<file path="src/rtl/control_unit_types_pkg.sv">
// Control encodings: writeback source select and the memory-stage FSM states.
package control_unit_types_pkg;
  typedef enum logic [1:0] {
    MTR_ALU = 2'd0,
    MTR_MEM = 2'd1,
    MTR_NPC = 2'd2
  } memtoreg_t;

  typedef enum logic [1:0] {
    IDLE = 2'd0,
    BUSY = 2'd1,
    DONE = 2'd2
  } mmstate_t;
endpackage

</file>
<file path="src/rtl/cpu_types_pkg.sv">
// Basic datapath widths shared across the pipeline.
package cpu_types_pkg;
  localparam int WORD_W = 32;
  localparam int REG_W  = 5;

  typedef logic [WORD_W-1:0] word_t;
  typedef logic [REG_W-1:0]  regbits_t;
endpackage

</file>
<file path="src/rtl/mm_stage_if.sv">
// Data-cache port of the memory stage.
// Handshake: a request (dmemREN or dmemWEN, never both) is held with stable
// dmemaddr/dmemstore until the cache answers with dhit; dhit completes the
// request in that same cycle and dmemload is valid only while dhit is high.
interface mm_stage_if;
  import cpu_types_pkg::*;

  logic  dmemREN;
  logic  dmemWEN;
  word_t dmemaddr;
  word_t dmemstore;
  logic  dhit;
  word_t dmemload;

  modport master (
    output dmemREN, dmemWEN, dmemaddr, dmemstore,
    input  dhit, dmemload
  );

  modport slave (
    input  dmemREN, dmemWEN, dmemaddr, dmemstore,
    output dhit, dmemload
  );
endinterface

</file>
<file path="src/rtl/mm_stage_mmwb_reg.sv">
// MM/WB pipeline latch: loads on enable, takes a bubble on flush or once
// halted, and owns the sticky halt flag.
module mmwb_reg
  import cpu_types_pkg::*;
(
  input  logic     CLK,
  input  logic     nRST,
  input  logic     en,
  input  logic     flush,
  input  logic     halt,
  input  logic     reg_wen,
  input  regbits_t rd,
  input  word_t    wdat,
  output logic     wb_RegWEN,
  output regbits_t wb_rd,
  output word_t    wb_wdat,
  output logic     wb_halt
);

  // Latch writeback fields; a write to $0 is suppressed here so WB never sees it.
  always_ff @(posedge CLK or negedge nRST) begin
    if (!nRST) begin
      wb_RegWEN <= 1'b0;
      wb_rd     <= '0;
      wb_wdat   <= '0;
      wb_halt   <= 1'b0;
    end else if (en) begin
      if (flush || wb_halt) begin
        wb_RegWEN <= 1'b0;
        wb_rd     <= '0;
        wb_wdat   <= '0;
      end else begin
        wb_RegWEN <= reg_wen & (|rd);
        wb_rd     <= rd;
        wb_wdat   <= wdat;
      end
      if (halt && !flush) begin
        wb_halt <= 1'b1;
      end
    end
  end

endmodule

</file>
<file path="src/rtl/mm_stage.sv">
// Memory stage: issues data-cache requests, stalls upstream while an access
// is outstanding, keeps loaded data through hazard freezes, and feeds MM/WB.
module mm_stage
  import cpu_types_pkg::*;
  import control_unit_types_pkg::*;
(
  input  logic       CLK,
  input  logic       nRST,
  input  memtoreg_t  MemtoReg,
  input  logic       RegWEN,
  input  logic       dRENi,
  input  logic       dWENi,
  input  logic       halt,
  input  regbits_t   rd,
  input  word_t      ALUOut,
  input  word_t      store,
  input  word_t      npc,
  input  logic       hz_stall,
  input  logic       flush,
  mm_stage_if.master dcif,
  output logic       mm_stall,
  output logic       wb_RegWEN,
  output regbits_t   wb_rd,
  output word_t      wb_wdat,
  output logic       wb_halt,
  output mmstate_t   mm_state
);

  mmstate_t state, state_n;
  word_t    ldata;
  word_t    wdat;
  logic     memop;
  logic     ren, wen;
  logic     capture;
  logic     load_en;

  // nRST gates requests so the cache sees them vanish as soon as reset hits.
  assign memop = (dRENi | dWENi) & ~flush & ~wb_halt & nRST;

  // Next state and request generation; a load wins over a store if both are set.
  always_comb begin
    state_n = state;
    ren     = 1'b0;
    wen     = 1'b0;
    capture = 1'b0;
    unique case (state)
      IDLE: begin
        ren = dRENi & memop;
        wen = dWENi & ~dRENi & memop;
        if (memop && !dcif.dhit) begin
          state_n = BUSY;
        end else if (memop && dcif.dhit && hz_stall) begin
          state_n = DONE;
          capture = 1'b1;
        end
      end
      BUSY: begin
        ren = dRENi & memop;
        wen = dWENi & ~dRENi & memop;
        if (flush) begin
          state_n = IDLE;
        end else if (dcif.dhit && !hz_stall) begin
          state_n = IDLE;
        end else if (dcif.dhit && hz_stall) begin
          state_n = DONE;
          capture = 1'b1;
        end
      end
      DONE: begin
        if (!hz_stall || flush) begin
          state_n = IDLE;
        end
      end
      default: state_n = IDLE;
    endcase
  end

  // State register and the held copy of load data used while frozen in DONE.
  always_ff @(posedge CLK or negedge nRST) begin
    if (!nRST) begin
      state <= IDLE;
      ldata <= '0;
    end else begin
      state <= state_n;
      if (capture) begin
        ldata <= dcif.dmemload;
      end
    end
  end

  // Writeback data select; in DONE the cache has moved on, so use the held copy.
  always_comb begin
    wdat = ALUOut;
    unique case (MemtoReg)
      MTR_MEM: wdat = (state == DONE) ? ldata : dcif.dmemload;
      MTR_NPC: wdat = npc;
      default: wdat = ALUOut;
    endcase
  end

  assign dcif.dmemREN   = ren;
  assign dcif.dmemWEN   = wen;
  assign dcif.dmemaddr  = ALUOut;
  assign dcif.dmemstore = store;
  assign mm_stall       = (ren | wen) & ~dcif.dhit;
  assign load_en        = ~mm_stall & ~hz_stall;
  assign mm_state       = state;

  mmwb_reg u_mmwb (
    .CLK       (CLK),
    .nRST      (nRST),
    .en        (load_en),
    .flush     (flush),
    .halt      (halt),
    .reg_wen   (RegWEN),
    .rd        (rd),
    .wdat      (wdat),
    .wb_RegWEN (wb_RegWEN),
    .wb_rd     (wb_rd),
    .wb_wdat   (wb_wdat),
    .wb_halt   (wb_halt)
  );

endmodule
</file>
<file path="src/flat_wrapper.sv">
// flat-port wrapper written by rule: the top's interface ports become plain ports
module mm_stage_flat import cpu_types_pkg::*; import control_unit_types_pkg::*;
  (CLK, nRST, MemtoReg, RegWEN, dRENi, dWENi, halt, rd, ALUOut, store, npc, hz_stall, flush, mm_stall, wb_RegWEN, wb_rd, wb_wdat, wb_halt, mm_state, dcif_dmemREN, dcif_dmemWEN, dcif_dmemaddr, dcif_dmemstore, dcif_dhit, dcif_dmemload);
  mm_stage_if dcif_i ();
  input  logic CLK;
  input  logic nRST;
  input  memtoreg_t MemtoReg;
  input  logic RegWEN;
  input  logic dRENi;
  input  logic dWENi;
  input  logic halt;
  input  regbits_t rd;
  input  word_t ALUOut;
  input  word_t store;
  input  word_t npc;
  input  logic hz_stall;
  input  logic flush;
  output logic mm_stall;
  output logic wb_RegWEN;
  output regbits_t wb_rd;
  output word_t wb_wdat;
  output logic wb_halt;
  output mmstate_t mm_state;
  output wire logic [$bits(dcif_i.dmemREN)-1:0] dcif_dmemREN;
  output wire logic [$bits(dcif_i.dmemWEN)-1:0] dcif_dmemWEN;
  output wire logic [$bits(dcif_i.dmemaddr)-1:0] dcif_dmemaddr;
  output wire logic [$bits(dcif_i.dmemstore)-1:0] dcif_dmemstore;
  input wire logic [$bits(dcif_i.dhit)-1:0] dcif_dhit;
  input wire logic [$bits(dcif_i.dmemload)-1:0] dcif_dmemload;
  assign dcif_dmemREN = dcif_i.dmemREN;
  assign dcif_dmemWEN = dcif_i.dmemWEN;
  assign dcif_dmemaddr = dcif_i.dmemaddr;
  assign dcif_dmemstore = dcif_i.dmemstore;
  assign dcif_i.dhit = dcif_dhit;
  assign dcif_i.dmemload = dcif_dmemload;
  mm_stage u_core (.CLK(CLK), .nRST(nRST), .MemtoReg(MemtoReg), .RegWEN(RegWEN), .dRENi(dRENi), .dWENi(dWENi), .halt(halt), .rd(rd), .ALUOut(ALUOut), .store(store), .npc(npc), .hz_stall(hz_stall), .flush(flush), .dcif(dcif_i), .mm_stall(mm_stall), .wb_RegWEN(wb_RegWEN), .wb_rd(wb_rd), .wb_wdat(wb_wdat), .wb_halt(wb_halt), .mm_state(mm_state));
endmodule
</file>
<file path="config.mk">
export PLATFORM = ihp-sg13g2
export DESIGN_NAME = mm_stage_flat
export DESIGN_NICKNAME = d
export VERILOG_FILES = /design/src/rtl/control_unit_types_pkg.sv /design/src/rtl/cpu_types_pkg.sv /design/src/rtl/mm_stage_if.sv /design/src/rtl/mm_stage_mmwb_reg.sv /design/src/rtl/mm_stage.sv /design/src/flat_wrapper.sv
export SDC_FILE = /design/constraint.sdc
export NUM_CORES = 1
export LEC_CHECK = 0
export BUFFER_PORTS_ARGS = -buffer_cell sg13g2_buf_2
export CAP_MARGIN = 40
export CORE_MARGIN = 25
export CORE_UTILIZATION = 51
export CTS_BUF_LIST = sg13g2_buf_16
export CTS_CLUSTER_DIAMETER = 40
export DETAILED_ROUTE_END_ITERATION = 6
export GPL_TIMING_DRIVEN = 1
export PLACE_DENSITY_LB_ADDON = 0.15
export SYNTH_ARGS = -nofsm -noshare
export SYNTH_HDL_FRONTEND = slang
export SYNTH_SLANG_ARGS = --single-unit
</file>
<file path="constraint.sdc">
create_clock -name CLK -period 3.17 [get_ports CLK]
set_clock_uncertainty 0.2 [all_clocks]
set_input_delay 0.317 -clock CLK [delete_from_list [all_inputs] [get_ports CLK]]
set_output_delay 0.317 -clock CLK [all_outputs]
set_load 0.005 [all_outputs]
</file>
# After elaboration in Yosys (flattened, before gate mapping)
# Cells that the tools add are included.
# op_classes
eq_ne	7
mux	20
bitwise_logic	17
reduce_logical	16
# op_table
cell	n
$mux 32	2
$pmux 32 s2	1
$mux 2	6
$and 1x1->1	9
$mux 1	8
$logic_and 1x1->1	6
$not 1->1	6
$pmux 2 s3	1
$mux 5	1
$reduce_or 5->1	1
$eq 2x1->1 const B	2
$eq 2x2->1 const B	2
$ne 4x2->1 const B	1
$logic_not 1->1	3
$ne 3x1->1 const B	1
$reduce_and 3->1	1
$logic_not 2->1	1
$logic_or 1x1->1	2
$ne 2x1->1 const B	1
$or 1x1->1	2
$pmux 1 s2	1
$reduce_and 2->1	1
$reduce_or 2->1	1
# word_totals
regBits	73
inputBits	144
output_inout_bits	108
elab_cells	66

# Logic depth before layout (Yosys ltp)
# Gate-level depths: netlist (run 1).
# logic_depth
word_depth	11
ltp_mapped	7

# By module
# A second synthesis (run 1) with hierarchy kept.
# unflattened
hier_cells	463
hier_area_um2	7684.0
# modules_own_cells
mod	instances	cells_per_inst	area_per_inst_um2	seq_area_each_um2
mm_stage	1	334	4753.7	1665.6
mmwb_reg	1	129	2930.3	1910.6

# Worst setup path before layout (run 1)
# OpenSTA, ideal clock, no wires.
# synth_path
path_type	input to register
startpoint	in nRST
endpoint	reg u_core.ldata[10]
setup_time_ns	0.122
arrival_time_ns	1.157
required_time_ns	2.848
setup_slack_ns	1.692
stages	5
n_path_buf	1
path_cell_list	nor2b_2 -> a21oi_2 -> nor4_2 -> buf_8 -> mux2_1
# synth_via
elab_chain_len	6
# synth_rtl
element	line	text
start, declared	flat_wrapper.sv:6	input logic nRST;
$and 1x1->1 *	mm_stage.sv:38	assign memop = (dRENi | dWENi) & ~flush & ~wb_halt & nRST;
$logic_and 1x1->1 (2 in a row)	mm_stage.sv:52	end else if (memop && dcif.dhit && hz_stall) begin
$mux 1	mm_stage.sv:52	
$mux 1 *	mm_stage.sv:50	if (memop && !dcif.dhit) begin
$pmux 1 s2 *	mm_stage.sv:46	unique case (state)
end signal, assigned	mm_stage.sv:86	ldata <= dcif.dmemload;
end, declared	mm_stage.sv:30	word_t ldata;
# Mark *: on every way between the ends. The rest lies on a longest branch, timed or not.
# A chain may end at the register's enable or synchronous reset.

# Worst setup path after layout (run 1)
# layout_path
startpoint	in nRST
endpoint	reg u_core.ldata[17]
# The elaborated chain is that of the path after synthesis.

==> run summary, run 1 <==
* RSZ-0062 raised after global routing: no
* Max Transition Viols Final: 0
* Worst Max-Slew Pin Slew: 0.450 ns
* CTS buffer count: 17
* Top-Level Pins: 252
* setup tns final: 0 ns
* slack of the worst reg-to-reg path: 1.23 ns
* largest net degree at the start of global routing: 17
* outcome: finished with violations
* clock latency on the worst-skew pair: 0.22 ns
* gp weighted congestion: 0.593
* FF-to-FF End: u_core.u_mmwb.wb_wdat[17]
* R2R depth: 6
* Hold Path Depth: 2
* Worst path top cell family by delay: buffers and inverters
* placed cells: 582
* clock sinks: 73
* share of cells above drive strength 1: 0.350
* Final Hold Vio Count: 0
* DR vias: 3687
* H-tree depth reported by CTS: 4
* amount of wire on Metal3 after detailed routing: 8710 um
* post-route cell area: 0.00958 mm2
* wire length of the first global-routing pass: 28100 um
* top-area cell type share of the netlist area: 0.478
* critical path arrival: 1.89 ns
* number of well taps: 0
* fraction of the yosys area taken by sequential cells: 0.478
* most frequent cells in the layout: 187 x sg13g2_buf_2, 77 x sg13g2_o21ai_1, 73 x sg13g2_dfrbpq_1
* Detail Route Metal4 WL: 435 um
* pins over their fanout limit: 1
* Peak VDD IR: 3580 uV
* warning count from the yosys run: 1
* number of max-cap violations: 0
* root buffer cell: sg13g2_buf_16
* count of buffers from port buffering: 187
* portion of the clock cycle consumed by the worst path in the final layout: 0.633
* failing checks: fanout limit
* Area growth syn-to-layout: 28.2%
* number of antenna violations at the first check in global routing: 0
* origin of the critical flop-to-flop path: u_core.mm_state[1]
* number of synthesized register bits: 73
* WHS Endpoint: u_core.mm_state[0]
* Clock Pin Slew Worst Setup and Hold Paths: 0.02 ns
* cell-by-cell trace of the critical path: buf_2 > buf_1 > nor2b_2 > a21oi_2 > nor4_2 > buf_1 > buf_1 > mux2_1
* time the final worst path needs with I/O delays and setup: 2.01 ns
* number of DRC markers in iteration 0: 254
* count of final setup violators: 0
* Post-Synthesis Cells: 441
* first-pass iteration count of the detailed router: 5
* cell occurring most often along the worst timing path: sg13g2_buf_1
* total congestion overflow after global routing: 0
* post-detailed-routing wire length: 19200 um
* global-route usage over all layers: 0.0867
* overall die height: 171 um
* overall die area: 0.0293 mm2
* number of vias per cell after detailed routing: 6.08
* Net count, final: 745
* wire length on Metal2: 10000 um
* capturing element type of the critical path: flop
* number of global-route vias before repair: 3993
* number of library cell types mapped by synthesis: 25
* FMAX: 498 MHz
* Worst Path Required: 3.05 ns
* critical hold path startpoint: dcif_dhit
* starting density of the core: 0.529
* Clock Path Buffers: 2
* path category of the worst min-delay check: in2reg
* worst setup path class: in2reg
* commonest non-fill, non-tap cell in the layout: sg13g2_buf_2
* area post-placement: 0.00877 mm2
* top cells by area, synth: sg13g2_dfrbpq_1 48%, sg13g2_mux2_1 15%, sg13g2_o21ai_1 9.3%
* Netlist Area Pre-Place: 0.00748 mm2
* TritonCTS clock tree: done
* hold slack final: 0.0544 ns
* biggest area consumer among synthesized cells: sg13g2_dfrbpq_1
* placeable core region: 0.0141 mm2
* leakage component of the power: 360 nW
* category of the worst setup path launch point: input pin
* post-cts resize count: 0
* number of hold buffers added after cts: 0
* worst max-slew margin expressed relative to the limit: 0.820
* number of nets with antenna violations after routing: 0
* buffers and inverters on the worst path: 4
* # DRC: 0
* slowest library cell on the worst path: sg13g2_nor4_2
* max incr delay on CP: 0.39 ns
* number of standard cells in the layout, taps in and fillers out: 606
* CP max FO: 8
* Final HPWL DP: 16100 um
* row count: 31
* number of diodes: 0
* routed length per instance: 31.7 um
* width of the chip: 171 um
* number of post-CTS setup repair buffers: 0
* power per cell area: 262 mW/mm2
* mean area per synthesized cell: 17.0 um2
* number of nets produced by synthesis: 585
==> per-layer routing <==
layer | track usage | vias to the layer above | share of wire
Metal2 | 0.212 | 1705 | 0.52
Metal5 | 0 | - | 0.0023
Metal1 | - | 1884 | -
Metal3 | 0.141 | 95 | 0.45
Metal4 | 0.00155 | 3 | 0.023
==> report_power, final <==
group	internal [mW]	switching [mW]
clock network	0.778	0.309
logic	0.0792	0.0816
registers	1.26	0.00251
total	2.11	0.393
==> worst max-delay path by stage <==
stage / from / end / slack [ns] / depth (start not counted)
floorplan: nRST / u_core.ldata[10] / 1.69 / 5
global placement: nRST / u_core.ldata[17] / 1.01 / 8
detailed placement: nRST / u_core.ldata[17] / 0.94 / 8
CTS: nRST / u_core.ldata[18] / 1.16 / 8
global route: nRST / u_core.ldata[17] / 1.03 / 8
finish: nRST / u_core.ldata[17] / 1.16 / 8
==> stage by stage <==
step	total power [mW]	util	worst slack (ns)
after floorplan	1.35	-	1.69
after global placement	1.43	0.621	1.01
after detailed placement	1.43	0.621	0.943
after CTS	2.52	0.679	1.16
after global routing	2.58	0.679	1.03
final	2.51	0.679	1.16
==> synthesized netlist by cell type <==
library cell	number
sg13g2_nand3b_1	1
sg13g2_nand2b_1	3
sg13g2_buf_1	86
sg13g2_inv_1	35
sg13g2_or2_2	1
sg13g2_mux2_1	61
sg13g2_mux2_2	3
sg13g2_nor2b_2	1
sg13g2_and4_1	2
sg13g2_a221oi_1	32
sg13g2_buf_8	3
sg13g2_nand2_1	7
sg13g2_nor2_2	1
sg13g2_or2_1	2
sg13g2_o21ai_1	77
sg13g2_buf_2	10
sg13g2_or4_1	1
sg13g2_nor4_1	2
sg13g2_nor2b_1	4
sg13g2_a21oi_1	32
sg13g2_nand3_1	1
sg13g2_nor4_2	1
sg13g2_a21oi_2	1
sg13g2_dfrbpq_1	73
sg13g2_and3_1	1
==> state kept, by name, indices dropped and copies added, names as in the netlist <==
name / count
u_core.u_mmwb.wb_RegWEN: 1
u_core.ldata: 32
u_core.u_mmwb.wb_halt: 1
u_core.u_mmwb.wb_rd: 5
u_core.u_mmwb.wb_wdat: 32
u_core.mm_state: 2
==> final cells by class <==
cell class | count | area [um2]
Fill cell | 671 | 4540
Sequential cell | 73 | 3580
Multi-Input combinational cell | 234 | 2920
Timing Repair Buffer | 240 | 2080
Clock buffer | 17 | 771
Inverter | 35 | 191
Clock inverter | 7 | 38.1
==> logic make-up (layout without fill, tap and decap cells) <==
group           Yosys count  count (layout)  synth area share
mux                      64              64             0.156
simple gates             28              28            0.0386
flops                    73              73             0.478
compound gates          142             142             0.196
buf+inv                 134             299             0.131
No activity file was read; power rests on OpenSTA's default activity.
==> run 2: changes to the inputs <==
--- a/config.mk
+++ b/config.mk
@@ -8,7 +8,7 @@
 export BUFFER_PORTS_ARGS = -buffer_cell sg13g2_buf_2
 export CAP_MARGIN = 40
 export CORE_MARGIN = 25
-export CORE_UTILIZATION = 51
+export CORE_UTILIZATION = 47
 export CTS_BUF_LIST = sg13g2_buf_16
 export CTS_CLUSTER_DIAMETER = 40
 export DETAILED_ROUTE_END_ITERATION = 6
==> constraint.sdc (replaced) <==
create_clock -name CLK -period 2 [get_ports CLK]
set_clock_uncertainty 0.2 [all_clocks]
set_input_delay 0.2 -clock CLK [delete_from_list [all_inputs] [get_ports CLK]]
set_output_delay 0.2 -clock CLK [all_outputs]
set_load 0.005 [all_outputs]
==> run 2 against run 1 <==
The run still ends with fanout limit unresolved. Design area grew 7.9%. Sequential share of layout area decreased by 2.7 points. First-iteration DRC count down 0.39%. Clock power increased by 60%. Worst setup slack got worse by 1.0 ns. Sequential power up 58%. Global-route usage increased by 0.35 points. Non-clock buffer count is 51 higher. Register-to-register slack got worse by 0.85 ns. Critical path depth unchanged. Wire length up 10%.
==> run summary, run 2 (same netlist as run 1, synthesis figures left out) <==
* number of antenna violations at the first check in global routing: 0
* overall die height: 176 um
* commonest non-fill, non-tap cell in the layout: sg13g2_buf_2
* share of cells above drive strength 1: 0.330
* Util after Layout: 0.682
* Clock Pin Slew Worst Setup and Hold Paths: 0.02 ns
* cell occurring most often along the worst timing path: sg13g2_buf_1
* Final HPWL DP: 16800 um
* critical hold path startpoint: npc[10]
* Top-Level Pins: 252
* leakage component of the power: 384 nW
* portion of the clock cycle consumed by the worst path in the final layout: 0.924
* first-pass iteration count of the detailed router: 6
* starting density of the core: 0.493
* capturing element type of the critical path: flop
* Worst Path Required: 1.88 ns
* number of post-CTS setup repair buffers: 0
* Max Transition Viols Final: 0
* # DRC: 0
* number of diodes: 0
* time the final worst path needs with I/O delays and setup: 1.85 ns
* Hold Path Depth: 3
* wire length of the first global-routing pass: 31100 um
* Clock Path Buffers: 2
* number of max-cap violations: 0
* max incr delay on CP: 0.34 ns
* Worst Max-Slew Pin Slew: 0.281 ns
* origin of the critical flop-to-flop path: u_core.mm_state[1]
* buffers and inverters on the worst path: 4
* setup tns final: 0 ns
* registers with the highest flip-flop counts: u_core.ldata (32), u_core.u_mmwb.wb_wdat (32), u_core.u_mmwb.wb_rd (5)
* largest net degree at the start of global routing: 17
* post-detailed-routing wire length: 21200 um
* placeable core region: 0.0152 mm2
* clock latency on the worst-skew pair: 0.22 ns
* TritonCTS clock tree: done
* DR vias: 3900
* Area growth syn-to-layout: 38.3%
* global-route usage over all layers: 0.0902
* H-tree depth reported by CTS: 4
* R2R depth: 5
* CP max FO: 8
* number of well taps: 0
* launch point of the worst path: nRST
* routed length per instance: 32.3 um
* amount of wire on Metal3 after detailed routing: 9550 um
* critical path arrival: 1.73 ns
* RSZ-0062 raised after global routing: no
* width of the chip: 176 um
* outcome: finished with violations
* overall die area: 0.0310 mm2
* Detail Route Metal4 WL: 184 um
* clock sinks: 73
* Final Hold Vio Count: 0
* Worst path top cell family by delay: buffers and inverters
* most frequent cells in the layout: 192 x sg13g2_buf_2, 77 x sg13g2_o21ai_1, 73 x sg13g2_dfrbpq_1
* row count: 32
* category of the worst setup path launch point: input pin
* worst max-slew margin expressed relative to the limit: 0.888
* CTS buffer count: 17
* worst setup path class: in2reg
* slowest library cell on the worst path: sg13g2_dlygate4sd3_1
* root buffer cell: sg13g2_buf_16
* pre-CTS setup slack: 0.305 ns
* count of buffers from port buffering: 187
* Crit path depth: 8
* Filler Cell Count: 745
* number of DRC markers in iteration 0: 253
* count of final setup violators: 0
* FMAX: 541 MHz
* number of global-route vias before repair: 4310
* wire length on Metal2: 11500 um
* Final WS setup: 0.151 ns
* Peak VDD IR: 8470 uV
* power per cell area: 392 mW/mm2
* total congestion overflow after global routing: 0
* cell-by-cell trace of the critical path: dlygate4sd3_1 > buf_2 > nor2b_1 > and4_1 > or4_1 > buf_1 > buf_1 > o21ai_1
* failing checks: fanout limit
* path category of the worst min-delay check: in2reg
* number of vias per cell after detailed routing: 5.94
* gp weighted congestion: 0.595
* hold slack final: 0.0283 ns
* pins over their fanout limit: 1
* Net count, final: 796
* number of nets with antenna violations after routing: 0
==> run 2: changes by cell type in the layout (fill, tap and decap cells not counted) <==
| cell | change |
|---|---|
| sg13g2_dlygate4sd3_1 | +42 |
| sg13g2_buf_2 | +5 |
| sg13g2_buf_1 | +4 |
==> run 2: report_power, final <==
group / total, mW / switching, mW / internal, mW
Sequential: 1.99 / 0.00407 / 1.99
Combinational: 0.313 / 0.143 / 0.169
Clock: 1.74 / 0.508 / 1.23
Total: 4.05 / 0.655 / 3.39
==> run 2: path summary, 6_finish.rpt <==
| check | end | slack [ns] |
|---|---|---|
| worst min register to register | u_core.u_mmwb.wb_rd[4] | 0.09 |
| min in group asynchronous | u_core.mm_state[1] | 0.35 |
| worst max-delay path | u_core.u_mmwb.wb_wdat[18] | 0.15 |
| worst max register to register | u_core.u_mmwb.wb_wdat[21] | 0.38 |
| worst min-delay path | u_core.u_mmwb.wb_wdat[10] | 0.03 |
| max in group asynchronous | u_core.ldata[14] | 0.44 |
==> run 2: worst reg2reg max path, stage by stage, from the launching register on <==
cell and delay [ns]:
sg13g2_dfrbpq_1 0.22, sg13g2_nor2b_1 0.29, sg13g2_buf_1 0.30, sg13g2_mux2_1 0.23, sg13g2_a221oi_1 0.17, sg13g2_o21ai_1 0.08
==> run 2: what timing repair did <==
item,CTS,global route
hold buffers,42,0
endpoints found under the hold margin,41,0
resized for setup,0,0
==> run 2: metal layers <==
layer   vias to the layer above  GRT usage  part of all wire
Metal2                     1856      0.226              0.54
Metal3                       59      0.144              0.45
Metal4                        0   0.000288            0.0087
Metal5                        -          0                 0
Metal1                     1985          -                 -
==> run 2: per-stage QoR <==
step | total power, mW | instances | cell area (um2)
final | 4.05 | 657 | 10300
after global routing | 4.16 | 657 | 10300
after CTS | 4.07 | 657 | 10300
after detailed placement | 2.27 | 591 | 8850
after global placement | 2.27 | 591 | 8850
after floorplan | 2.13 | 441 | 7480
==> run 2: cell type report <==
class / instances / area (um2) / share of cell area
multi-input combinational: 234 / 2920 / 0.283
clock buffer: 17 / 771 / 0.0746
timing repair buffer: 291 / 2840 / 0.275
inverter: 35 / 191 / 0.0184
sequential: 73 / 3580 / 0.346
clock inverter: 7 / 38.1 / 0.00368
==> run 3: changes to the inputs <==
--- a/config.mk
+++ b/config.mk
@@ -14,6 +14,8 @@
 export DETAILED_ROUTE_END_ITERATION = 6
 export GPL_TIMING_DRIVEN = 1
 export PLACE_DENSITY_LB_ADDON = 0.15
+export RECOVER_POWER = 25
 export SYNTH_ARGS = -nofsm -noshare
 export SYNTH_HDL_FRONTEND = slang
+export SYNTH_HIERARCHICAL = 1
 export SYNTH_SLANG_ARGS = --single-unit
==> run 3 against run 2 <==
The flow still finishes with violations (fanout limit). Non-clock buffer count shrank 5. Critical path depth rose by 3. Utilization down 2.3 points. Sequential share of layout area shrank 0.41 points. First-iteration DRC count down 33%. Area after synthesis is 2.8% higher. Design area grew 1.2%. Worst setup slack better by 0.033 ns.
==> run summary, run 3 <==
* Most used DFF post-synth: sg13g2_dfrbpq_1
* number of library cell types mapped by synthesis: 23
* TritonCTS clock tree: done
* post-cts resize count: 0
* placed cells: 613
* post-detailed-routing wire length: 20800 um
* area post-placement: 0.00901 mm2
* Util after Layout: 0.660
* top cells by area, synth: sg13g2_dfrbpq_1 47%, sg13g2_mux2_1 15%, sg13g2_buf_1 7.7%
* Peak VDD IR: 7280 uV
* number of standard cells in the layout, taps in and fillers out: 680
* post-route cell area: 0.0105 mm2
* pre-CTS setup slack: 0.359 ns
* overall die area: 0.0316 mm2
* biggest area consumer among synthesized cells: sg13g2_dfrbpq_1
* overall die height: 178 um
* critical path arrival: 1.71 ns
* Final HPWL DP: 17000 um
* count of final setup violators: 0
* mean area per synthesized cell: 16.6 um2
* switching fraction of total power: 0.162
* first-pass iteration count of the detailed router: 6
* total congestion overflow after global routing: 0
* slowest library cell on the worst path: sg13g2_dlygate4sd3_1
* top-area cell type share of the netlist area: 0.465
* clock share of power: 0.407
* Net count, final: 819
* Combinational Power Share: 0.086
* number of vias per cell after detailed routing: 5.66
* clock sinks: 73
* root buffer cell: sg13g2_buf_16
* Area growth syn-to-layout: 36.2%
* fraction of the yosys area taken by sequential cells: 0.465
* Worst Path Required: 1.89 ns
* Clock Pin Slew Worst Setup and Hold Paths: 0.02 ns
* number of nets produced by synthesis: 607
* failing checks: fanout limit
* time the final worst path needs with I/O delays and setup: 1.82 ns
* global-route usage over all layers: 0.0868
* H-tree depth reported by CTS: 4
* worst setup path class: in2reg
* width of the chip: 178 um
* pins over their fanout limit: 1
* Clock Path Buffers: 2
* placeable core region: 0.0159 mm2
* DR vias: 3849
* area of combinational cells with multiple inputs: 0.00329 mm2
* portion of the clock cycle consumed by the worst path in the final layout: 0.908
* routed length per instance: 30.6 um
* warning count from the yosys run: 5
* CP max FO: 8
* starting density of the core: 0.484
* Top-Level Pins: 252
* commonest non-fill, non-tap cell in the layout: sg13g2_buf_2
* number of well taps: 0
* Post-Synthesis Cells: 463
* register area: 0.00358 mm2
* number of max-cap violations: 0
* share of cells above drive strength 1: 0.269
* # DRC: 0
* Worst Max-Slew Pin Slew: 0.377 ns
* category of the worst setup path launch point: input pin
* CTS buffer count: 17
* Final WS setup: 0.184 ns
* gp weighted congestion: 0.597
* outcome: finished with violations
* number of DRC markers in iteration 0: 169
* number of antenna violations at the first check in global routing: 0
* most common library cells after synthesis: 81 x sg13g2_buf_1, 73 x sg13g2_dfrbpq_1, 65 x sg13g2_nand2_1, 64 x sg13g2_mux2_1, 42 x sg13g2_nor2b_1
* number of nets with antenna violations after routing: 0
* leakage component of the power: 417 nW
* most frequent cells in the layout: 162 x sg13g2_buf_2, 80 x sg13g2_buf_1, 73 x sg13g2_dfrbpq_1
* Netlist Area Pre-Place: 0.00768 mm2
* buffers and inverters on the worst path: 5
* most frequent cell after synthesis: sg13g2_buf_1
* FMAX: 551 MHz
* registers with the highest flip-flop counts: u_core/ldata (32), u_core/u_mmwb/wb_wdat (32), u_core/u_mmwb/wb_rd (5)
* largest net degree at the start of global routing: 17
* clock latency on the worst-skew pair: 0.21 ns
* wire length of the first global-routing pass: 30300 um
* power per cell area: 408 mW/mm2
* Final Hold Vio Count: 0
* capturing element type of the critical path: flop
* total chip power: 4.27 mW
* max incr delay on CP: 0.36 ns
* setup tns final: 0 ns
* internal power contribution: 3.58 mW
* proportion of power drawn by flip-flops and latches: 0.507
* Max Transition Viols Final: 0
* row count: 33
* Filler Cell Count: 824
* number of synthesized register bits: 73
* number of diodes: 0
* number of global-route vias before repair: 4191
* hold slack final: 0.0757 ns
* path category of the worst min-delay check: in2reg
* worst max-slew margin expressed relative to the limit: 0.850
* count of buffers from port buffering: 187
* RSZ-0062 raised after global routing: no
* switching power total: 0.694 mW
* cell-by-cell trace of the critical path: dlygate4sd3_1 > buf_2 > nor2_1 > nand2_1 > nor2_1 > nor2_1 > buf_1 > buf_1 > buf_1 > nor2b_1 > a21o_1
* Worst path top cell family by delay: buffers and inverters
-- run 3: cell count changes after synthesis, moves of 32 or more --
cell	previous run	this run
sg13g2_o21ai_1	77	33
sg13g2_a21o_1	0	39
sg13g2_a221oi_1	32	0
sg13g2_nand2_1	7	65
sg13g2_inv_1	35	3
sg13g2_nor2b_1	4	42
-- run 3: repair_timing --
action	CTS	global route
hold buffers	43	0
hold endpoints to repair	41	0
setup buffers	0	0
-- run 3: kinds of logic after synthesis --
logic type	count (synthesis)	share of synthesized area
AOI/OAI and AO/OA	73	0.105
buffers and inverters	96	0.107
DFF	73	0.465
muxes	64	0.151
and+or+nand+nor	157	0.172
-- run 3: final timing paths --
path / from / endpoint / slack [ns] / depth (start not counted)
max: flush / u_core/u_mmwb/wb_wdat[3] / 0.18 / 11
min: npc[13] / u_core/u_mmwb/wb_wdat[13] / 0.08 / 4
max reg2reg: u_core/mm_state[1] / u_core/u_mmwb/wb_wdat[3] / 0.41 / 9
min reg2reg: u_core/u_mmwb/wb_RegWEN / u_core/u_mmwb/wb_RegWEN / 0.10 / 2
max in group asynchronous: nRST / u_core/u_mmwb/wb_wdat[7] / 0.89 / 4
min in group asynchronous: nRST / u_core/ldata[1] / 0.19 / 2
-- run 3: routing by layer --
| metal | vias up | routed length (um) | global-route usage |
|---|---|---|---|
| Metal1 | 1986 | - | - |
| Metal2 | 1782 | 11000 | 0.214 |
| Metal3 | 81 | 9350 | 0.139 |
| Metal4 | 0 | 476 | 0.00259 |
| Metal5 | - | 0 | 0 |
-- run 3: worst register-to-register path, stage delays in order, from the launching register on --
cell	delay [ns]
sg13g2_dfrbpq_1	0.20
sg13g2_nor2_1	0.13
sg13g2_nand2_1	0.09
sg13g2_nor2_1	0.10
sg13g2_nor2_1	0.06
sg13g2_buf_1	0.15
sg13g2_buf_1	0.16
sg13g2_buf_1	0.17
sg13g2_nor2b_1	0.12
sg13g2_a21o_1	0.10
-- run 3: layout make-up --
cell class,instances,area share
timing repair buffer,286,0.265
clock buffer,17,0.0737
clock inverter,7,0.00364
sequential,73,0.342
inverter,3,0.00156
multi-input combinational,294,0.314
-- run 3: power by group through the flow --
stage	Combinational, mW	Sequential [mW]	Clock, mW
5_1_grt	0.404	2.18	1.81
6_report	0.368	2.17	1.74
2_1_floorplan	0.178	2.17	0
4_1_cts	0.376	2.17	1.75
3_5_place_dp	0.324	2.18	0
3_3_place_gp	0.320	2.18	0
